## src/rtl/vga_color_sfr.sv

```systemverilog
// color_config SFR responder plus a 640x480@60 VGA timing generator painting every visible pixel.
// Optional macro VGA_FRAME_SYNC_EN: the displayed color only changes at a frame wrap (no tearing).
module vga_color_sfr #(
    parameter int         CLK_DIV  = 2,
    parameter logic [7:0] SFR_ADDR = 8'd0,
    parameter int         H_VIS    = 640,
    parameter int         H_FP     = 16,
    parameter int         H_SYNC   = 96,
    parameter int         H_BP     = 48,
    parameter int         V_VIS    = 480,
    parameter int         V_FP     = 10,
    parameter int         V_SYNC   = 2,
    parameter int         V_BP     = 33
) (
    input  logic        clk,
    input  logic        rst,
    input  logic [7:0]  mem_addr,
    input  logic [15:0] mem_wdata,
    input  logic        mem_write,
    output logic [11:0] color_q,
    output logic [3:0]  vga_r,
    output logic [3:0]  vga_g,
    output logic [3:0]  vga_b,
    output logic        hsync,
    output logic        vsync,
    output logic        frame_start
);
    localparam int H_TOTAL = H_VIS + H_FP + H_SYNC + H_BP;
    localparam int V_TOTAL = V_VIS + V_FP + V_SYNC + V_BP;
    localparam int DIV_W   = (CLK_DIV > 1) ? $clog2(CLK_DIV) : 1;
    localparam int HW      = $clog2(H_TOTAL + 1);
    localparam int VW      = $clog2(V_TOTAL + 1);

    localparam logic [DIV_W-1:0] DIV_LAST = DIV_W'(CLK_DIV - 1);
    localparam logic [HW-1:0]    H_LAST   = HW'(H_TOTAL - 1);
    localparam logic [HW-1:0]    H_VIS_E  = HW'(H_VIS);
    localparam logic [HW-1:0]    H_SYNC_S = HW'(H_VIS + H_FP);
    localparam logic [HW-1:0]    H_SYNC_E = HW'(H_VIS + H_FP + H_SYNC);
    localparam logic [VW-1:0]    V_LAST   = VW'(V_TOTAL - 1);
    localparam logic [VW-1:0]    V_VIS_E  = VW'(V_VIS);
    localparam logic [VW-1:0]    V_SYNC_S = VW'(V_VIS + V_FP);
    localparam logic [VW-1:0]    V_SYNC_E = VW'(V_VIS + V_FP + V_SYNC);

    logic [DIV_W-1:0] div_cnt;
    logic [HW-1:0]    h_cnt;
    logic [VW-1:0]    v_cnt;
    logic [11:0]      color_config;
    logic [11:0]      act_color;
    logic [11:0]      rgb_q;
    logic             pix_ce;
    logic             out_ce;
    logic             sfr_hit;
    logic             h_wrap;
    logic             wrap;
    logic             visible;
    logic             hs_n;
    logic             vs_n;
    logic             unused_wdata_hi;

    assign unused_wdata_hi = ^mem_wdata[15:12];

    assign sfr_hit = mem_write && (mem_addr == SFR_ADDR);
    assign pix_ce  = (div_cnt == DIV_LAST);
    assign h_wrap  = pix_ce && (h_cnt == H_LAST);
    assign wrap    = h_wrap && (v_cnt == V_LAST);

    assign visible = (h_cnt < H_VIS_E) && (v_cnt < V_VIS_E);
    assign hs_n    = !((h_cnt >= H_SYNC_S) && (h_cnt < H_SYNC_E));
    assign vs_n    = !((v_cnt >= V_SYNC_S) && (v_cnt < V_SYNC_E));

    always_ff @(posedge clk) begin
        if (rst) begin
            div_cnt <= '0;
            h_cnt   <= '0;
            v_cnt   <= '0;
        end else begin
            div_cnt <= pix_ce ? '0 : div_cnt + 1'b1;
            if (pix_ce)
                h_cnt <= h_wrap ? '0 : h_cnt + 1'b1;
            if (h_wrap)
                v_cnt <= (v_cnt == V_LAST) ? '0 : v_cnt + 1'b1;
        end
    end

    always_ff @(posedge clk) begin
        if (rst)
            color_config <= 12'h000;
        else if (sfr_hit)
            color_config <= mem_wdata[11:0];
    end

`ifdef VGA_FRAME_SYNC_EN
    // A store landing on the wrap clock must be the one the new frame shows.
    always_ff @(posedge clk) begin
        if (rst)
            act_color <= 12'h000;
        else if (wrap)
            act_color <= sfr_hit ? mem_wdata[11:0] : color_config;
    end
`else
    assign act_color = color_config;
`endif

    // out_ce is the clk after each counter step, so the first pixel after reset loads too.
    always_ff @(posedge clk) begin
        if (rst) begin
            out_ce      <= 1'b1;
            rgb_q       <= 12'h000;
            hsync       <= 1'b1;
            vsync       <= 1'b1;
            frame_start <= 1'b0;
        end else begin
            out_ce      <= pix_ce;
            frame_start <= wrap;
            if (out_ce) begin
                rgb_q <= visible ? act_color : 12'h000;
                hsync <= hs_n;
                vsync <= vs_n;
            end
        end
    end

    assign color_q = color_config;
    assign vga_r   = rgb_q[3:0];
    assign vga_g   = rgb_q[7:4];
    assign vga_b   = rgb_q[11:8];

endmodule
```

## config.mk

```make
export PLATFORM = ihp-sg13g2
export DESIGN_NAME = vga_color_sfr
export DESIGN_NICKNAME = d
export VERILOG_FILES = /design/src/rtl/vga_color_sfr.sv
export SDC_FILE = /design/constraint.sdc
export NUM_CORES = 1
export LEC_CHECK = 0
export ABC_AREA = 1
export BUFFER_PORTS_ARGS = -buffer_cell sg13g2_buf_4
export CORE_ASPECT_RATIO = 0.75
export CORE_UTILIZATION = 59
export DETAILED_ROUTE_END_ITERATION = 7
export PLACE_DENSITY = 0.9
export SLEW_MARGIN = 20
export SYNTH_ARGS = -nofsm -noshare
export SYNTH_HDL_FRONTEND = slang
export SYNTH_SLANG_ARGS = --single-unit
```

## constraint.sdc

```tcl
create_clock -name clk -period 1.84 [get_ports clk]
set_clock_uncertainty 0.15 [all_clocks]
set_input_delay 0.184 -clock clk [delete_from_list [all_inputs] [get_ports clk]]
set_output_delay 0.184 -clock clk [all_outputs]
set_load 0.02 [all_outputs]
```

# Word level (Yosys, flattened, before mapping)
# Cells that the tools add are included.
[classes]
n_mux = 3
magnitude_cmp = 6
add_sub_neg = 3
n_eq_ne = 2
reduce_logical = 10
[op_table]
columns = ["cell", "n"]
rows = [
  ["$add 10x1->10 const B", 2],
  ["$eq 10x10->1 const B", 2],
  ["$lt 10x10->1 const B", 2],
  ["$lt 10x9->1 const B", 2],
  ["$mux 10", 2],
  ["$mux 12", 1],
  ["$ge 10x10->1 const B", 1],
  ["$ge 10x9->1 const B", 1],
  ["$logic_not 8->1", 1],
  ["$logic_and 1x1->1", 6],
  ["$logic_not 1->1", 2],
  ["$reduce_or 2->1", 1],
  ["$add 1x1->1 const B", 1],
]
[totals]
inputBits = 27
reg_bits = 49

# Logic depth before layout (Yosys ltp)
# Gate-level depths: netlist of run 1.
[depth]
ltp_word = 3
mapped_depth = 10
mapped_depth_nobuf = 10

# Least setup slack after synthesis of run 1
# No wires, ideal clock.
[synth_path]
kind = "register -> register"
startpoint = "register h_cnt[1]"
endpoint = "register v_cnt[7]"
arrival_ns = 0.760
path_stages_with_launch = 9
slack_ns = 0.808
setup_time_ns = 0.122
required_time_ns = 1.568
path_buffers = 1
cell_sequence = "dfrbpq_1 -> nand2_2 -> nor2_2 -> nand2_2 -> nor2_2 -> buf_8 -> nand2_1 -> xnor2_1 -> nor2_1"
[synth_between]
elab_chain_len = 2
[synth_lines]
columns = ["item", "line_no", "source"]
rows = [
  ["start, declared", "45", "logic [HW-1:0] h_cnt;"],
  ["start signal, assigned", "79", "h_cnt <= h_wrap ? '0 : h_cnt + 1'b1;"],
  ["$eq 10x10->1", "64", "assign h_wrap = pix_ce && (h_cnt == H_LAST);"],
  ["$logic_and 1x1->1", "64", ""],
  ["end signal, assigned", "81", "v_cnt <= (v_cnt == V_LAST) ? '0 : v_cnt + 1'b1;"],
  ["end, declared", "46", "logic [VW-1:0] v_cnt;"],
]
# No other way between the ends.
# A chain may end at the register's enable or synchronous reset.

==> run metrics, run 1 <==
Top FF cell, synth=dfrbpq_1; WL Metal2=4.62 mm; vias per cell=5.16; Tot GR Track Use=0.0840; Initial Util=0.614; delay-heaviest family, CP=buffers and inverters; # fillers=308; # clock sinks=49; Critical Path Max Stage Delay=370 ps; Cell Area, Synth=4340 sq um; HP Class=in2reg; core region area=7070 sq um; worst-path fanout max=8; most frequent cells in the layout=buf_4, dfrbpq_1, tiehi; DRT Pass-1 Iters=6; WP depth=7; register-to-register setup slack=500 ps; multi-input logic area=1620 sq um; Post-Layout Cell Count=406; first-pass GRT wire length=13.4 mm; RSZ-0062 raised after global routing=no; RD Place Congestion=0.577; ANT cells=0; CTS buffer count=9; clk buf depth=2; crit path from=rst; Setup crit end=rgb_q[0]; wire per inst=20.7 um; status=completed; fin crit period=1400 ps; cells along the critical path=dlygate4sd3_1 > buf_4 > inv_1 > buf_1 > buf_1 > o21ai_1 > a21oi_1; Seq/Total Area, Yosys=0.554; Initial DRC Count=146; share of cells above drive strength 1=0.175; kind of critical path=in2reg; VDD IR max=3.12 mV; most common cell after layout, fill and taps aside=buf_4; Clk Tree Root Cell=buf_4; FF+latch count, synth=49; Distinct cells, synth=23; Skew-Pair Late Insertion Delay=240 ps; crit-path most repeated cell=buf_1; die area=14600 sq um; worst path bufs/invs=5; Die X=134 um; Hold Crit Start=mem_wdata[4]; Setup crit end kind=flip-flop; hold_ws=11.1 ps; Ys Warns=1; Metal4 WL post-DR=241 um; WL final=8.41 mm; tap cells=0; Max Cap Violations=0; grt total ovfl=0; Ports=54; clock-pin slew on the worst setup and hold paths=50 ps; pin count of the biggest net entering global routing=9; htree depth=3; DIE HEIGHT=109 um; fmax=0.714 GHz; required time worst endpoint=1790 ps; Cell Pwr Density=354 nW/um^2; Worst R2R Path Depth=10; CTS tree=done; Storage cell area=2400 sq um; Critical R2R Capture=v_cnt[2]; Slowest-stage cell, CP=dlygate4sd3_1; setup TNS=0 ps; WL Metal3=3.55 mm; Syn-to-layout area delta=31.3%; worst r2r src=div_cnt; vias in the first global route=2147; max-slew violation count=0; Hold Vio Cnt, Final=0; relative slew slack=0.907; DR vias=2093; drt drc=0; Worst-Margin Slew=234 ps; Arr. time, crit path=1350 ps; Tcrit/Tclk final=0.761; CP Launch Type=input pin; # nets final=428; post-CTS setup buffers=0; placed insts=382; Final Setup Violations=0; row count=19; cell count after synthesis=282; ANT nets after route=0; initial antenna violation count=0; HPWL after DPL=6.50 mm; LEAKAGE=118 nW; Syn Area/Cell=15.4 sq um; Highest Signal Layer=Metal4; IO Port Bufs=49; pins over their fanout limit=0
-- worst register-to-register path, stage delays in order, from the launching register on --
cell and delay [ps]:
dfrbpq_1 260, nand2_1 80, nor2_1 60, nand2_1 70, nor2_2 120, inv_2 60, buf_1 160, nor2_1 100
nor2_1 60, inv_1 70, nor2_2 40
-- cell families after synthesis --
kind of cell           after synthesis  share of synthesized area
AND/OR/NAND/NOR                    116                      0.225
AO/OA/AOI/OAI                       63                      0.132
other                                1                    0.00167
buffers and inverters               48                     0.0711
flip-flops                          49                      0.554
XOR/XNOR                             5                     0.0167
-- power breakdown --
| group | switching (W) | internal, W |
|---|---|---|
| sequential | 0.0000107 | 0.00145 |
| clock | 0.000240 | 0.000192 |
| combinational | 0.0000611 | 0.0000596 |
| total | 0.000312 | 0.00171 |
-- worst min-delay path by stage --
| stage | to | slack (ps) | cells after the start |
|---|---|---|---|
| after floorplan | h_cnt[6] | 120 | 2 |
| after global placement | h_cnt[6] | 140 | 2 |
| after detailed placement | color_q[3] | 150 | 2 |
| after CTS | color_q[4] | 1 | 3 |
| after global routing | color_q[4] | 6 | 3 |
| final | color_q[4] | 10 | 3 |
-- cells in the mapped netlist, drive strengths merged, types with 2 or more instances --
library cell	instances	area, sq um
nand2	43	327
a21oi	31	281
xnor2	5	72.6
buf	12	111
o21ai	32	290
and2	2	18.1
nor3	14	134
inv	36	198
dfrbpq	49	2400
nand3	12	109
nand4	4	43.5
nor2b	6	54.4
nor2	32	258
-- final cells by class --
cell class | count | share of cell area
clock buffers | 9 | 0.0229
repair buffers | 72 | 0.167
tie cells | 49 | 0.0625
clock inverters | 7 | 0.00669
multi-input cells | 184 | 0.285
inverters | 36 | 0.0347
flip-flops and latches | 49 | 0.422
-- sequential cells by signal, indices dropped and copies added (netlist names) --
signal and flops:
color_q 12, div_cnt 1, frame_start 1, h_cnt 10, hsync 1, out_ce 1
rgb_q 12, v_cnt 10, vsync 1
-- per-stage QoR --
step	instance area, sq um	utilization	total power (W)	worst slack [ps]
final	5690	0.806	0.00202	440
after global routing	5690	0.806	0.00208	355
after CTS	5680	0.803	0.00202	471
after detailed placement	5390	0.763	0.00159	496
after global placement	5390	0.763	0.00159	506
after floorplan	4680	-	0.00153	808
-- repair_timing --
action | 4_1_cts | 5_1_grt
gates resized for setup | 0 | 0
hold buffers | 7 | 1
endpoints found under the hold margin | 9 | 1
-- routing by layer --
layer	vias to the layer above	global-route usage
Metal3	45	0.127
Metal1	1151	-
Metal2	897	0.219
Metal4	0	0
Metal5	-	0
Note: power is estimated with default switching activity, not from simulation.
==> inputs of run 2 (changes only) <==
Settings changed: CORE_UTILIZATION 59 to 55, PLACE_DENSITY 0.9 to 0.85.
Clock period 1.84 ns to 1.3 ns, I/O delays scaled along.
==> run 2 against run 1 <==
Clock-buffer cell count unchanged. Critical path depth increased by 3. Combinational power increased by 51%. Setup slack got worse by 350 ps. Cell count increased by 3.2%. First-iteration DRC count decreased by 32%. Critical endpoint is now h_cnt[9]. Largest power group unchanged.
==> run metrics, run 2 (synthesis gave the netlist of run 1 again) <==
initial antenna violation count=0; drt drc=0; wire per inst=19.7 um; clk buf depth=2; grt total ovfl=0; DRT Pass-1 Iters=4; kind of critical path=reg2reg; CTS tree=done; # nets final=441; pin count of the biggest net entering global routing=9; die area=15400 sq um; Tot GR Track Use=0.0776; Metal4 WL post-DR=247 um; Hold Vio Cnt, Final=0; Critical R2R Capture=h_cnt[9]; Cell Pwr Density=491 nW/um^2; # fillers=316; hold path depth=4; register-to-register setup slack=90 ps; Ports=54; ANT cells=0; pins over their fanout limit=0; Tcrit/Tclk final=0.929; clock-pin slew on the worst setup and hold paths=50 ps; VDD IR max=4.77 mV; vias per cell=5.22; htree depth=3; Initial Util=0.591; worst r2r src=h_cnt[1]; most common cell after layout, fill and taps aside=buf_4; Final Setup Violations=0; hold_ws=33.9 ps; CP Launch Type=flip-flop; status=completed; Setup crit end kind=flip-flop; first-pass GRT wire length=13.5 mm; Hold Crit Start=rst; max-slew violation count=0; Syn-to-layout area delta=35.0%; WL Metal3=3.31 mm; Skew-Pair Late Insertion Delay=230 ps; Arr. time, crit path=1180 ps; post-place setup slack=101 ps; WL final=8.26 mm; Worst-Margin Slew=202 ps; Clk Tree Root Cell=buf_4; LEAKAGE=129 nW; # clock sinks=49; row count=19; fmax=0.828 GHz; IO Port Bufs=49; CTS buffer count=9; vias in the first global route=2193; DIE HEIGHT=112 um; relative slew slack=0.920; Worst Hold End=h_cnt[4]; share of cells above drive strength 1=0.181; Worst R2R Path Depth=10; Die X=138 um; setup ws final=92.8 ps; DR vias=2189; core region area=7340 sq um; ANT nets after route=0; WL Metal2=4.71 mm; RD Place Congestion=0.485; tap cells=0; HPWL after DPL=6.38 mm; worst-path fanout max=8; Max Cap Violations=0; overall power=0.00287 W; required time worst endpoint=1270 ps; Initial DRC Count=100; fin crit period=1210 ps; most frequent cells in the layout=buf_4, dfrbpq_1, tiehi; HP Class=in2reg
-- run 2: final cells by class --
| class | count | area, sq um | share of cell area |
|---|---|---|---|
| flip-flops and latches | 49 | 2400 | 0.410 |
| inverters | 36 | 198 | 0.0338 |
| tie cells | 49 | 356 | 0.0608 |
| clock buffers | 9 | 131 | 0.0223 |
| multi-input cells | 184 | 1620 | 0.277 |
| clock inverters | 7 | 38.1 | 0.00651 |
| repair buffers | 85 | 1110 | 0.190 |
-- run 2: repair_timing --
item,in CTS,in global routing
setup buffers,0,2
gates resized for setup,0,1
endpoints found under the hold margin,12,0
hold buffers,12,0
setup endpoints to repair,0,4
-- run 2: critical path, stage by stage, from the launching register on --
cell and delay, ps:
dfrbpq_1 210, nand2_2 60, nor2_2 100, nand2_2 80
nor2_2 90, inv_2 90, buf_1 120, nand2_1 60
nor2_1 40, nand2_1 40, nand2_1 50
-- run 2: how the worst max path moves through the flow --
stage,from,end,slack (ps)
2_1_floorplan,h_cnt[1],v_cnt[7],270
3_3_place_gp,h_cnt[1],v_cnt[9],140
3_5_place_dp,h_cnt[1],v_cnt[9],100
4_1_cts,h_cnt[1],v_cnt[7],80
5_1_grt,h_cnt[1],h_cnt[9],-0.1
6_report,h_cnt[1],h_cnt[9],90
-- run 2: metrics by stage --
step	cells	util	instance area [sq um]	setup TNS, ps
6_report	419	0.797	5850	0
5_1_grt	419	0.797	5850	-0.137
3_3_place_gp	389	0.744	5460	0
2_1_floorplan	330	-	4680	0
3_5_place_dp	389	0.744	5460	0
4_1_cts	417	0.794	5830	0
-- run 2: where the power goes --
group / internal [W] / total [W] / switching (W)
combinational: 0.0000929 / 0.000183 / 0.0000904
sequential: 0.00206 / 0.00207 / 0.0000137
clock: 0.000272 / 0.000617 / 0.000345
-- run 2: layer usage --
layer / track usage / vias up / part of all wire
Metal4: 0 / 0 / 0.030
Metal1: - / 1174 / -
Metal5: 0 / - / 0
Metal3: 0.111 / 50 / 0.40
Metal2: 0.214 / 965 / 0.57
==> inputs of run 3 (changes only) <==
Settings changed: PLACE_DENSITY 0.85 to 0.81.
==> run 3 against run 2 <==
Critical path depth fell by 4. Largest cell class unchanged. Via count fell by 3.3%. First-iteration DRC count fell by 26%. Critical path type unchanged.
==> run metrics, run 3 (synthesis gave the netlist of run 1 again) <==
status=completed; # clock sinks=49; Final Setup Violations=0; DR vias=2117; post-place setup slack=80.7 ps; hold_ws=149 ps; clk buf depth=2; die area=15400 sq um; LEAKAGE=125 nW; first-pass GRT wire length=12.9 mm; worst-path fanout max=5; htree depth=3; Syn-to-layout area delta=36.8%; HP Class=in2reg; pin count of the biggest net entering global routing=9; row count=19; Skew-Pair Late Insertion Delay=230 ps; fin crit period=1210 ps; VDD IR max=5.71 mV; WL final=7.92 mm; IO Port Bufs=49; Die X=138 um; most frequent cells in the layout=buf_4, tiehi, dfrbpq_1; grt total ovfl=0; Tcrit/Tclk final=0.934; Metal4 WL post-DR=130 um; clock-pin slew on the worst setup and hold paths=50 ps; fmax=0.824 GHz; setup TNS=0 ps; Initial DRC Count=74; vias per cell=4.99; CTS buffer count=9; vias in the first global route=2208; max-slew violation count=0; initial antenna violation count=0; Cell Pwr Density=481 nW/um^2; core region area=7340 sq um; # nets final=446; CTS tree=done; setup ws final=86.2 ps; Setup crit end kind=flip-flop; pins over their fanout limit=0; kind of critical path=reg2reg; RSZ-0062 raised after global routing=no; ANT cells=0; Highest Signal Layer=Metal4; Tot GR Track Use=0.0733; Worst-Margin Slew=303 ps; RD Place Congestion=0.506; Arr. time, crit path=1150 ps; Clk Tree Root Cell=buf_4; tap cells=0; Initial Util=0.591; drt drc=0; most common cell after layout, fill and taps aside=buf_4; share of cells above drive strength 1=0.191; required time worst endpoint=1230 ps; WL Metal2=4.64 mm; ANT nets after route=0; relative slew slack=0.879; DRT Pass-1 Iters=4; DIE HEIGHT=112 um; HPWL after DPL=6.19 mm; Ports=54; Hold Vio Cnt, Final=0; WL Metal3=3.15 mm; wire per inst=18.7 um; CP Launch Type=flip-flop; Max Cap Violations=0
## run 3: changes by cell type in the layout (fill, tap and decap cells not counted), sizes merged
cell,before,now
buf,82,86
dlygate4sd3,12,13
## run 3: path summary, 6_finish.rpt
| path | end | cells after the start | slack [ps] | startpoint |
|---|---|---|---|---|
| worst max-delay path | v_cnt[5] | 6 | 90 | v_cnt[1] |
| worst min-delay path | color_q[11] | 5 | 150 | mem_addr[3] |
| worst max register to register | v_cnt[5] | 6 | 90 | v_cnt[1] |
| worst min register to register | color_q[10] | 2 | 150 | color_q[10] |
## run 3: critical path: stages, from the launching register on
cell and delay, ps:
dfrbpq_1 220, nand3_1 240, inv_1 90, nand2_1 100, nor2b_1 70, a21oi_1 80
nor3_1 120
## run 3: layer usage
metal   vias up  GRT usage
Metal5        -          0
Metal4        0          0
Metal3       34      0.108
Metal2      900      0.198
Metal1     1183          -
## run 3: metrics by stage
stage               total power (W)   util  std cells  area (sq um)
global route                0.00294  0.808        424          5930
detailed placement          0.00225  0.744        389          5460
global placement            0.00225  0.744        389          5460
CTS                         0.00287  0.796        418          5840
finish                      0.00285  0.808        424          5930
floorplan                   0.00217      -        330          4680
## run 3: power breakdown
part           switching, W  internal, W  total, W
Combinational     0.0000878    0.0000949  0.000183
Sequential        0.0000130      0.00206   0.00207
Clock              0.000325     0.000271  0.000596
## run 3: layout make-up
type | instances | area (sq um)
sequential | 49 | 2410
multi-input combinational | 184 | 1620
fill | 315 | 1410
timing repair buffer | 90 | 1180
tie | 49 | 356
inverter | 36 | 203
clock buffer | 9 | 131
clock inverter | 7 | 38.1
## run 3: timing repair
item | 4_1_cts | 5_1_grt
setup buffers | 0 | 6
hold buffers | 13 | 0
endpoints found under the setup margin | 0 | 7
hold endpoints to repair | 16 | 0
resized for setup | 0 | 8
